--- config.mk ---
export PLATFORM = asap7
export DESIGN_NAME = traffic_light_controller
export DESIGN_NICKNAME = d
export VERILOG_FILES = /design/src/rtl/tlc_pkg.sv /design/src/rtl/traffic_sensor.sv /design/src/rtl/traffic_light_controller.sv
export SDC_FILE = /design/constraint.sdc
export NUM_CORES = 1
export LEC_CHECK = 0
export BUFFER_PORTS_ARGS = -buffer_cell BUFx2_ASAP7_75t_R
export CORE_AREA = 2 2 6.1 6.3
export CORNER = BC
export CTS_BUF_LIST = BUFx4_ASAP7_75t_R BUFx8_ASAP7_75t_R
export CTS_CLUSTER_SIZE = 8
export DETAILED_ROUTE_END_ITERATION = 8
export DIE_AREA = 0 0 8.1 8.3
export PLACE_DENSITY = 0.73
export SYNTH_ARGS = -nofsm -noshare
export SYNTH_HDL_FRONTEND = slang
export SYNTH_SLANG_ARGS = --single-unit
--- constraint.sdc ---
# times in ps, capacitances in fF
create_clock -name clk -period 200 [get_ports clk]
set_clock_uncertainty 5 [all_clocks]
set_input_delay 20 -clock clk [delete_from_list [all_inputs] [get_ports clk]]
set_output_delay 20 -clock clk [all_outputs]
set_load 0.5 [all_outputs]
--- src/rtl/tlc_pkg.sv ---
// Shared types and constants for the traffic light controller.
//   tlc_state_t     : FSM state encoding S0..S3
//   LFSR_LOCKUP_SUB : seed substituted for an all-zero LFSR seed
//   tlc_lamps_t     : one road's red/green/yellow lamp triple
//   tlc_decode()    : state -> lamps for both roads
package tlc_pkg;

    typedef enum logic [1:0] {
        S0 = 2'd0,   // A green,  B red
        S1 = 2'd1,   // A yellow, B red
        S2 = 2'd2,   // A red,    B green
        S3 = 2'd3    // A red,    B yellow
    } tlc_state_t;

    localparam logic [3:0] LFSR_LOCKUP_SUB = 4'b0001;

    typedef struct packed {
        logic r;
        logic g;
        logic y;
    } tlc_lamps_t;

    typedef struct packed {
        tlc_lamps_t a;
        tlc_lamps_t b;
    } tlc_out_t;

    // Exactly one lamp per road in every state, never both greens.
    function automatic tlc_out_t tlc_decode(input tlc_state_t s);
        tlc_out_t o;
        case (s)
            S0:      begin o.a = '{r:1'b0, g:1'b1, y:1'b0}; o.b = '{r:1'b1, g:1'b0, y:1'b0}; end
            S1:      begin o.a = '{r:1'b0, g:1'b0, y:1'b1}; o.b = '{r:1'b1, g:1'b0, y:1'b0}; end
            S2:      begin o.a = '{r:1'b1, g:1'b0, y:1'b0}; o.b = '{r:1'b0, g:1'b1, y:1'b0}; end
            default: begin o.a = '{r:1'b1, g:1'b0, y:1'b0}; o.b = '{r:1'b0, g:1'b0, y:1'b1}; end
        endcase
        return o;
    endfunction

endpackage

--- src/rtl/traffic_sensor.sv ---
// Pseudo-random traffic sensor: 4-bit LFSR, presence flag is the MSB.
//   clk : clock, rising edge
//   rst : synchronous active-low reset, reloads SEED
//   T   : traffic present
module traffic_sensor
    import tlc_pkg::*;
#(
    parameter logic [3:0] SEED = 4'b0001
)(
    input  logic clk,
    input  logic rst,
    output logic T
);

    // An all-zero LFSR would never leave zero.
    localparam logic [3:0] SEED_EFF = (SEED == 4'b0000) ? LFSR_LOCKUP_SUB : SEED;

    logic [3:0] lfsr;

    always_ff @(posedge clk) begin
        if (!rst) lfsr <= SEED_EFF;
        else      lfsr <= {lfsr[2:0], lfsr[3] ^ lfsr[2]};
    end

    assign T = lfsr[3];

endmodule

--- src/rtl/traffic_light_controller.sv ---
// Two-road traffic light controller driven by two LFSR traffic sensors.
//   clk        : clock, rising edge
//   rst        : synchronous active-low reset (state S0, sensors reseeded)
//   Ra/Ga/Ya   : road-A red/green/yellow lamps
//   Rb/Gb/Yb   : road-B red/green/yellow lamps
//   Ta/Tb      : sensor values, only when TLC_SENSOR_PORTS_EN is defined
// Parameters: SEED_A, SEED_B sensor seeds; YELLOW_CYCLES yellow length (1..15).
module traffic_light_controller
    import tlc_pkg::*;
#(
    parameter logic [3:0]  SEED_A        = 4'b1001,
    parameter logic [3:0]  SEED_B        = 4'b0110,
    parameter int unsigned YELLOW_CYCLES = 1
)(
    input  logic clk,
    input  logic rst,
    output logic Ra,
    output logic Ga,
    output logic Ya,
    output logic Rb,
    output logic Gb,
    output logic Yb
`ifdef TLC_SENSOR_PORTS_EN
    ,
    output logic Ta,
    output logic Tb
`endif
);

    localparam logic [3:0] YEL_LAST = 4'(YELLOW_CYCLES - 1);

    logic       ta, tb;
    tlc_state_t state, state_n;
    logic [3:0] ycnt, ycnt_n;
    tlc_out_t   lamps;

    traffic_sensor #(.SEED(SEED_A)) u_sensor_a (.clk(clk), .rst(rst), .T(ta));
    traffic_sensor #(.SEED(SEED_B)) u_sensor_b (.clk(clk), .rst(rst), .T(tb));

`ifdef TLC_SENSOR_PORTS_EN
    assign Ta = ta;
    assign Tb = tb;
`endif

    // Yellow counter is cleared on entry to a yellow state and counts the
    // cycles spent there; leaving happens on its last cycle.
    always_comb begin
        state_n = S0;
        ycnt_n  = ycnt;
        case (state)
            S0: begin
                if (ta) state_n = S0;
                else begin state_n = S1; ycnt_n = 4'd0; end
            end
            S1: begin
                if (ycnt == YEL_LAST) state_n = S2;
                else begin state_n = S1; ycnt_n = ycnt + 4'd1; end
            end
            S2: begin
                if (tb) state_n = S2;
                else begin state_n = S3; ycnt_n = 4'd0; end
            end
            S3: begin
                if (ycnt == YEL_LAST) state_n = S0;
                else begin state_n = S3; ycnt_n = ycnt + 4'd1; end
            end
            default: begin state_n = S0; ycnt_n = 4'd0; end
        endcase
    end

    always_ff @(posedge clk) begin
        if (!rst) begin
            state <= S0;
            ycnt  <= 4'd0;
        end else begin
            state <= state_n;
            ycnt  <= ycnt_n;
        end
    end

    // Moore outputs: a pure decode of the state register.
    assign lamps = tlc_decode(state);
    assign Ra = lamps.a.r;
    assign Ga = lamps.a.g;
    assign Ya = lamps.a.y;
    assign Rb = lamps.b.r;
    assign Gb = lamps.b.g;
    assign Yb = lamps.b.y;

endmodule

==> results.md, run 1 <==
| Item | Reported |
| --- | --- |
| Status | finished clean |
| Routed via count divided by cell count | 4.66 |
| Post-place instance area | 9.32 µm² |
| Final sum of negative setup slack | 0 ps |
| Flops & latches, synth | 14 |
| Resized Gates After CTS | 0 |
| Total CTS buffers | 3 |
| Remaining number of nets flagged by the antenna check after routing | 0 |
| Ratio of total power to cell area | 27,600 nW/µm² |
| Portion of total power attributed to sequential cells | 49.3% |
| Endpoints failing setup | 0 |
| Delay of the slowest cell on the worst path | 47 ps |
| Die height | 8.30 µm |
| Arrival time reported for the critical path endpoint | 138 ps |
| Max transition margin | 84.3% |
| Net switching share of the total power | 26.2% |
| Sequence of cells on the critical path | INVx1 -> AND2x2 -> BUFx2 |
| Clock Power Share | 25.1% |
| Clock tree from TritonCTS | done |
| Max Slew Vio Count | 0 |
| Leading register cell type out of synthesis | DFFHQNx1_ASAP7_75t_R |
| Drt total wl | 110 µm |
| DRC Markers | 0 |
| Reported max-cap violation count | 0 |
| Starting DRT DRC Count | 26 |
| Setup Fix Bufs, Post-CTS | 0 |
| RSZ-0062 raised after global routing | no |
| Fraction of layout instances using a drive strength above 1 | 41.8% |
| All-layer global routing usage | 2.35% |
| Synth Instances | 59 |
| Cell chosen for the clock root | BUFx4_ASAP7_75t_R |
| Yosys top cell area share | 49.2% |
| Logic pwr share | 25.6% |
| Most used standard cells in the synthesized netlist | 14 x DFFHQNx1_ASAP7_75t_R, 9 x AND2x2_ASAP7_75t_R, 8 x INVx1_ASAP7_75t_R, 5 x NAND2x1_ASAP7_75t_R, 3 x OAI21x1_ASAP7_75t_R |
| Estimated wirelength of the detail-placed design | 83 µm |
| Mapped Nets | 61 |
| Total number of nets in the final design | 71 |
| Critical path start-end classification | flip-flop to output pin |
| Area Growth Syn to Fin | 16.9% |
| Share of flip-flops with an asynchronous set or reset | 0% |
| Final hold violations | 0 |
| Switching Power | 70.2 µW |
| Yosys cell types | 19 |
| R2r endpoint | state[1] |
| M4 WL post-DR | 11 µm |
| Slew at the pin with the worst max-slew slack | 50.2 ps |
| Cell type contributing the most total cell area after synthesis | DFFHQNx1_ASAP7_75t_R |
| Kind of end point of the critical path | output pin |
| Internal power | 198 µW |
| Data required time at the worst endpoint | 175 ps |
| Most repeated cell in the gate-level netlist after synthesis | DFFHQNx1_ASAP7_75t_R |
| Vias in the first global route | 448 |
| Cell area after layout | 9.70 µm² |
| Site Rows | 15 |
| I/O Buffers | 7 |
| Synthesized area divided by synthesized cell count | 0.141 µm² |
| Chip width | 8.10 µm |
| Highest-delay cell along the critical path | DFFHQNx1_ASAP7_75t_R |
| Critical R2R Launch | state[0] |
| Netlist area before placement | 8.30 µm² |
| Maximum vdd drop | 6050 µV |
| Hold path cells | 3 |
| Wire length of the first global-routing pass | 192 µm |
| CTS max path bufs | 2 |
| M2 Routed Length | 51 µm |
| Length in cells of the worst reg-to-reg path | 4 |
| Leakage | 5.88 nW |
| Antenna Cells | 0 |
| Max Fclk | 6150 MHz |
| Fill cell instance count of the final layout | 95 |
| Final RePlAce weighted congestion | 0.496 |
| Worst Min Path Start | rst |
| Number of iterations in the first detailed-routing pass | 2 |
| Grt ovf | 0 |
| DR vias | 452 |
| Largest cells by area after synthesis | DFFHQNx1_ASAP7_75t_R 49%, AND2x2_ASAP7_75t_R 9.5%, NAND2x1_ASAP7_75t_R 5.3% |
| Largest net degree at the start of global routing | 16 |
| Clock latency reported for the late side of the worst-skew pair | 37 ps |
| Worst hold endpoint | u_sensor_b.lfsr[1] |
| Portion of the clock cycle consumed by the worst path in the final layout | 81.3% |
| Clock-pin slew reported for the worst setup and hold paths after clock tree synthesis | 13 ps |
| Critical path fanouts, max | 6 |
| Register-to-register path setup slack | 48 ps |
| Effective utilization at floorplan | 51.3% |
| Boundary Pins | 8 |
| Core box area | 16.2 µm² |
| Tmin final | 163 ps |
| Worst hold path class | input pin to flip-flop |
| M3 wire length | 42 µm |
| Startpoint type of the worst setup path | flip-flop |
| CTS H-Tree Depth | 1 |
| Number of sinks on the clock net | 14 |
| Overall die area | 67.2 µm² |
| Post-CTS Hold Fix Bufs | 1 |
| Yosys warning total | 1 |
| DR WL/cell | 1.13 µm |
| Fraction of the yosys area taken by sequential cells | 49.2% |
## through the flow
stage | util [%] | total power [mW] | hold slack (ps) | setup slack (ps) | instances
floorplan | - | 0.199 | 14.5 | 48.2 | 59
global placement | 57.6 | 0.204 | 26.2 | 44.8 | 93
detailed placement | 57.6 | 0.205 | 26.5 | 43.3 | 93
CTS | 59.9 | 0.271 | 8.78 | 36.7 | 97
global route | 59.9 | 0.278 | 9.91 | 32.3 | 97
finish | 59.9 | 0.268 | 9.10 | 37.4 | 97
## final cells by class
type	count	area (µm²)	area share, %
inverter	8	0.350	3.61
sequential	14	4.08	42.1
tap	30	0.875	9.02
timing repair buffer	8	0.583	6.02
clock buffer	3	0.306	3.16
multi-input combinational	34	3.50	36.1
## state kept, by name, indices dropped and copies added, names as in the netlist
register / flops
state: 2
u_sensor_a.lfsr: 4
u_sensor_b.lfsr: 4
ycnt: 4
## critical path, delay by kind of cell, from the launching register on
kind / cells / cell delay [ps]
flip-flops: 1 / 47
buffers and inverters: 2 / 33
AND/OR/NAND/NOR: 1 / 21
## kinds of logic after synthesis
kind of cell	synth area share, %
buffers and inverters	8.61
DFF	49.2
xor gates and xnor gates	5.80
and+or+nand+nor	24.3
AOI/OAI and AO/OA	12.1
## power groups by stage
stage	combinational [mW]	clock, mW	sequential [mW]
floorplan	0.0678	0	0.131
global placement	0.0687	0	0.135
detailed placement	0.0691	0	0.136
CTS	0.0697	0.0687	0.132
global route	0.0723	0.0730	0.133
finish	0.0686	0.0672	0.132
## how the worst max path moves through the flow
stage,from,to,slack (ps),cells after the start
finish,state[0],Ya,37,3
floorplan,state[0],state[1],48,4
detailed placement,state[0],state[1],43,4
global route,state[1],Gb,32,3
global placement,state[0],state[1],45,4
CTS,state[1],Gb,37,3
## routing by layer
| layer | up-vias | GRT usage, % | share of wire, % |
|---|---|---|---|
| M5 | 0 | 1.68 | 3.6 |
| M2 | 224 | 4.94 | 46 |
| M3 | 20 | 3.62 | 38 |
| M6 | 0 | 0 | 0 |
| M4 | 5 | 1.50 | 10 |
| M1 | 203 | - | - |
| M7 | - | 0 | 0 |
## cells in the final DEF, fill, tap and decap left out, drive strengths merged, types with 2 or more instances in the layout
master  Yosys  routed
AND2       10      10
AND3        2       2
AO32        2       2
BUF         3      11
DFFHQN     14      14
INV         8       8
NAND2       5       5
NOR2        2       2
OA211       2       2
OAI21       3       3
XNOR2       2       2
Power figures use the tool's default switching activity.
==> run 2, diff against run 1 <==
Clock period 200 ps to 160 ps, I/O delays scaled along.
==> results.md, run 2 (same netlist as run 1, synthesis figures left out) <==
| Item | Reported |
| --- | --- |
| Fraction of layout instances using a drive strength above 1 | 49.3% |
| Vias in the first global route | 450 |
| Max Slew Vio Count | 0 |
| Remaining number of nets flagged by the antenna check after routing | 0 |
| Critical R2R Launch | state[0] |
| Clock-pin slew reported for the worst setup and hold paths after clock tree synthesis | 13 ps |
| Critical path fanouts, max | 6 |
| Cell area after layout | 10.5 µm² |
| Highest-delay cell along the critical path | DFFHQNx1_ASAP7_75t_R |
| Register-to-register path setup slack | 17 ps |
| DR WL/cell | 1.10 µm |
| Number of sinks on the clock net | 14 |
| Grt ovf | 0 |
| Fill cell instance count of the final layout | 94 |
| Worst hold endpoint | u_sensor_b.lfsr[2] |
| Total CTS buffers | 3 |
| Total number of nets in the final design | 78 |
| Data required time at the worst endpoint | 139 ps |
| Starting DRT DRC Count | 15 |
| Hold path cells | 3 |
| DR vias | 479 |
| Overall die area | 67.2 µm² |
| Die height | 8.30 µm |
| Sequence of cells on the critical path | BUFx3 -> BUFx3 -> NOR2x1 -> BUFx2 |
| Max transition margin | 86.0% |
| Boundary Pins | 8 |
| All-layer global routing usage | 2.41% |
| Worst Min Path Start | rst |
| Clock latency reported for the late side of the worst-skew pair | 37 ps |
| Portion of the clock cycle consumed by the worst path in the final layout | 97.0% |
| Effective utilization at floorplan | 51.3% |
| Chip width | 8.10 µm |
| Routed via count divided by cell count | 4.56 |
| Largest registers | u_sensor_a.lfsr: 4 flops, u_sensor_b.lfsr: 4 flops, ycnt: 4 flops |
| Ratio of total power to cell area | 36,800 nW/µm² |
| CTS max path bufs | 2 |
| Number of iterations in the first detailed-routing pass | 2 |
| Kind of end point of the critical path | output pin |
| Setup slack of the critical path after layout | 4.75 ps |
| Final hold violations | 0 |
| Core box area | 16.2 µm² |
| Max Fclk | 6440 MHz |
| R2r endpoint | ycnt[3] |
| Area Growth Syn to Fin | 26.5% |
| Worst hold margin | 5.16 ps |
| Startpoint type of the worst setup path | flip-flop |
| Length in cells of the worst reg-to-reg path | 4 |
| Final RePlAce weighted congestion | 0.482 |
| Antenna Cells | 0 |
| Cell family with the largest share of critical-path delay | buffers and inverters |
| Maximum vdd drop | 7440 µV |
| CP Buf/Inv Count | 3 |
| Status | finished clean |
| Cell chosen for the clock root | BUFx4_ASAP7_75t_R |
| Post-route core utilization | 64.9% |
| Clock tree from TritonCTS | done |
| Drt total wl | 115 µm |
| RSZ-0062 raised after global routing | no |
| Critical path start-end classification | flip-flop to output pin |
| Commonest cells after routing, fill and taps aside | 14 x DFFHQNx1_ASAP7_75t_R, 9 x AND2x2_ASAP7_75t_R, 8 x BUFx2_ASAP7_75t_R |
| CTS H-Tree Depth | 1 |
| Estimated wirelength of the detail-placed design | 88.3 µm |
| DRC Markers | 0 |
| Commonest non-fill, non-tap cell in the layout | DFFHQNx1_ASAP7_75t_R |
| Placement Setup Slack | 14.5 ps |
| Worst hold path class | input pin to flip-flop |
| Slew at the pin with the worst max-slew slack | 44.8 ps |
| Arrival time reported for the critical path endpoint | 134 ps |
| I/O Buffers | 7 |
| Final sum of negative setup slack | 0 ps |
| Site Rows | 15 |
| Post-place instance area | 9.67 µm² |
| Wire length of the first global-routing pass | 198 µm |
| Reported max-cap violation count | 0 |
| Delay of the slowest cell on the worst path | 44 ps |
| Endpoints failing setup | 0 |
| Tmin final | 155 ps |
| Largest net degree at the start of global routing | 16 |
| Leakage | 6.87 nW |
| Critical path's most frequent cell | BUFx3_ASAP7_75t_R |
==> run 2: cell count changes in the layout (fill, tap and decap cells not counted), sizes merged <==
cell,delta
BUF,+8
==> run 2: report_power, final <==
part | internal, mW | leakage (nW) | switching (mW)
clock network | 0.0727 | 0.381 | 0.0423
registers | 0.150 | 2.17 | 0.00847
logic | 0.0682 | 4.32 | 0.0450
total | 0.291 | 6.87 | 0.0957
==> run 2: worst max-delay path by stage <==
stage	from	endpoint	slack, ps	cells past startpoint
after CTS	state[1]	Gb	0.6	4
after floorplan	state[0]	state[1]	8	4
after global placement	state[0]	state[1]	17	4
after global routing	state[1]	Yb	0.2	4
after detailed placement	state[0]	state[1]	14	4
final	state[1]	Yb	5	4
==> run 2: tightest hold or removal path: stages <==
cell and delay (ps):
BUFx2_ASAP7_75t_R 10, BUFx2_ASAP7_75t_R 22, NAND2x1_ASAP7_75t_R 8
==> run 2: area by class of cell <==
cell class	instances	area, µm²	share of cell area, %
multi-input combinational	34	3.50	33.3
inverter	8	0.365	3.47
clock buffer	4	0.481	4.58
timing repair buffer	15	1.20	11.4
sequential	14	4.08	38.9
tap	30	0.875	8.33
==> run 2: metrics by stage <==
step | cells | power, mW
after floorplan | 59 | 0.248
after global placement | 97 | 0.264
after detailed placement | 97 | 0.265
after CTS | 103 | 0.381
after global routing | 105 | 0.400
final | 105 | 0.386
==> run 2: timing repair <==
| item | in CTS | in global routing |
|---|---|---|
| setup buffers | 1 | 2 |
| endpoints found under the setup margin | 1 | 1 |
| pin swaps | 0 | 0 |
| hold buffers | 1 | 0 |
| gates cloned | 0 | 0 |
| endpoints found under the hold margin | 5 | 0 |
| resized for setup | 0 | 1 |
==> run 2: layer usage <==
metal / vias up / routed length [µm] / GRT usage, %
M5: 0 / 4 / 1.49
M2: 243 / 56 / 5.35
M7: - / 0 / 0
M1: 218 / - / -
M4: 5 / 9 / 1.44
M3: 13 / 45 / 3.71
M6: 0 / 0 / 0
==> run 3, diff against run 2 <==
--- a/constraint.sdc
+++ b/constraint.sdc
@@ -4,3 +4,3 @@
 set_input_delay 16 -clock clk [delete_from_list [all_inputs] [get_ports clk]]
 set_output_delay 16 -clock clk [all_outputs]
-set_load 0.5 [all_outputs]
+set_load 5 [all_outputs]
==> results.md, run 3 (same netlist as run 1, synthesis figures left out) <==
| Item | Reported |
| --- | --- |
| Kind of end point of the critical path | flip-flop |
| Overall die area | 67.2 µm² |
| DR vias | 471 |
| Max Fclk | 6340 MHz |
| Die height | 8.30 µm |
| R2r endpoint | ycnt[3] |
| Final RePlAce weighted congestion | 0.480 |
| CTS max path bufs | 2 |
| Highest-delay cell along the critical path | DFFHQNx2_ASAP7_75t_R |
| Max Slew Vio Count | 0 |
| Fill cell instance count of the final layout | 90 |
| DRC Markers | 0 |
| Core box area | 16.2 µm² |
| Grt ovf | 0 |
| Drt total wl | 112 µm |
| DR WL/cell | 1.09 µm |
| Worst hold margin | 3.96 ps |
| Portion of the clock cycle consumed by the worst path in the final layout | 98.6% |
| Net switching share of the total power | 29.4% |
| Clock tree from TritonCTS | done |
| Boundary Pins | 8 |
| RSZ-0062 raised after global routing | yes |
| Commonest non-fill, non-tap cell in the layout | DFFHQNx1_ASAP7_75t_R |
| Switching Power | 120 µW |
| Delay of the slowest cell on the worst path | 50 ps |
| All-layer global routing usage | 2.30% |
| Final sum of negative setup slack | 0 ps |
| First element of the critical path | state[1] |
| I/O Buffers | 7 |
| Arrival time reported for the critical path endpoint | 187 ps |
| Total number of nets in the final design | 76 |
| Register-to-register path setup slack | 2 ps |
| Worst hold path class | input pin to flip-flop |
| Reported max-cap violation count | 0 |
| Largest registers | u_sensor_a.lfsr: 4 flops, u_sensor_b.lfsr: 4 flops, ycnt: 4 flops |
| Endpoints failing setup | 0 |
| Number of iterations in the first detailed-routing pass | 2 |
| Length in cells of the worst reg-to-reg path | 5 |
| Data required time at the worst endpoint | 189 ps |
| Status | finished clean |
| Largest net degree at the start of global routing | 16 |
| Effective utilization at floorplan | 51.3% |
| Portion of total power attributed to sequential cells | 39.6% |
| Vias in the first global route | 452 |
| Sequence of cells on the critical path | BUFx3 -> NAND2x1 -> OA211x2 -> AO32x1 -> AND2x4 |
| Final hold violations | 0 |
| Commonest cells after routing, fill and taps aside | 13 x DFFHQNx1_ASAP7_75t_R, 9 x AND2x2_ASAP7_75t_R, 8 x INVx1_ASAP7_75t_R |
| Startpoint type of the worst setup path | flip-flop |
| Wire length of the first global-routing pass | 192 µm |
| Clock Power Share | 28.6% |
| Max transition margin | 86.7% |
| Routed via count divided by cell count | 4.57 |
| Logic pwr share | 31.8% |
| Site Rows | 15 |
| Critical R2R Launch | state[1] |
| Worst Min Path Start | rst |
| Critical path fanouts, max | 7 |
| Remaining number of nets flagged by the antenna check after routing | 0 |
| Antenna Cells | 0 |
| Chip width | 8.10 µm |
| Cell chosen for the clock root | BUFx4_ASAP7_75t_R |
| Area Growth Syn to Fin | 24.6% |
| Leakage | 6.71 nW |
| Tmin final | 158 ps |
| Maximum vdd drop | 8280 µV |
| CTS H-Tree Depth | 1 |
| Number of sinks on the clock net | 14 |
| CP Capture Point | ycnt[3] |
| Ratio of total power to cell area | 39,600 nW/µm² |
| Critical path start-end classification | flip-flop to flip-flop |
| Slew at the pin with the worst max-slew slack | 42.6 ps |
| Starting DRT DRC Count | 40 |
| Total CTS buffers | 3 |
| Internal power | 289 µW |
| Clock latency reported for the late side of the worst-skew pair | 37 ps |
| Estimated wirelength of the detail-placed design | 81.8 µm |
| Fraction of layout instances using a drive strength above 1 | 47.9% |
| Clock-pin slew reported for the worst setup and hold paths after clock tree synthesis | 13 ps |
-- run 3: cell count changes in the layout (fill, tap and decap cells not counted) --
cell / delta
DFFHQNx2_ASAP7_75t_R: +1
DFFHQNx1_ASAP7_75t_R: -1
INVx1_ASAP7_75t_R: +1
BUFx2_ASAP7_75t_R: -1
BUFx3_ASAP7_75t_R: -1
INVx2_ASAP7_75t_R: -1
-- run 3: how the worst min path moves through the flow --
stage	cells after the start	to
global route	3	u_sensor_b.lfsr[2]
finish	3	u_sensor_b.lfsr[1]
CTS	3	u_sensor_b.lfsr[1]
global placement	1	u_sensor_b.lfsr[2]
floorplan	1	ycnt[1]
detailed placement	1	u_sensor_b.lfsr[1]
-- run 3: timing repair --
action | 4_1_cts | 5_1_grt
setup buffers | 3 | 1
hold endpoints to repair | 4 | 0
cloned | 0 | 0
hold buffers | 1 | 0
endpoints found under the setup margin | 2 | 3
resized for setup | 0 | 1
-- run 3: worst max-delay path, delay by kind of cell, from the launching register on --
family                 cells  cell delay [ps]
AO/OA/AOI/OAI              2               63
buffers and inverters      1               17
flip-flops                 1               50
AND/OR/NAND/NOR            2               19
-- run 3: final cells by class --
type / count / area, µm² / area share [%]
flip-flops and latches: 14 / 4.10 / 39.6
well taps: 30 / 0.875 / 8.46
clock buffers: 4 / 0.481 / 4.65
repair buffers: 13 / 1.04 / 10.0
multi-input cells: 34 / 3.50 / 33.9
inverters: 8 / 0.350 / 3.39
-- run 3: metal layers --
layer  up-vias  track usage, %  routed length, µm
M3          21            3.44                 45
M1         214               -                  -
M7           -               0                  0
M5           0            1.49                  4
M6           0               0                  0
M2         230            5.30                 52
M4           6            1.20                  9
-- run 3: stage by stage --
| step | power [mW] | setup slack, ps | area, µm² | instances | util [%] |
|---|---|---|---|---|---|
| finish | 0.409 | 2.23 | 10.3 | 103 | 63.9 |
| global route | 0.420 | -0.995 | 10.3 | 103 | 63.9 |
| CTS | 0.409 | 1.09 | 10.3 | 103 | 63.8 |
| detailed placement | 0.288 | 19.3 | 9.59 | 96 | 59.3 |
| global placement | 0.288 | 19.2 | 9.59 | 96 | 59.3 |
| floorplan | 0.274 | -5.02 | 8.31 | 59 | - |
-- run 3: power groups by stage --
stage	clock network [mW]	registers, mW	logic (mW)
after floorplan	0	0.169	0.105
after global placement	0	0.166	0.123
after detailed placement	0	0.166	0.123
after CTS	0.117	0.163	0.129
after global routing	0.121	0.163	0.136
final	0.117	0.162	0.130
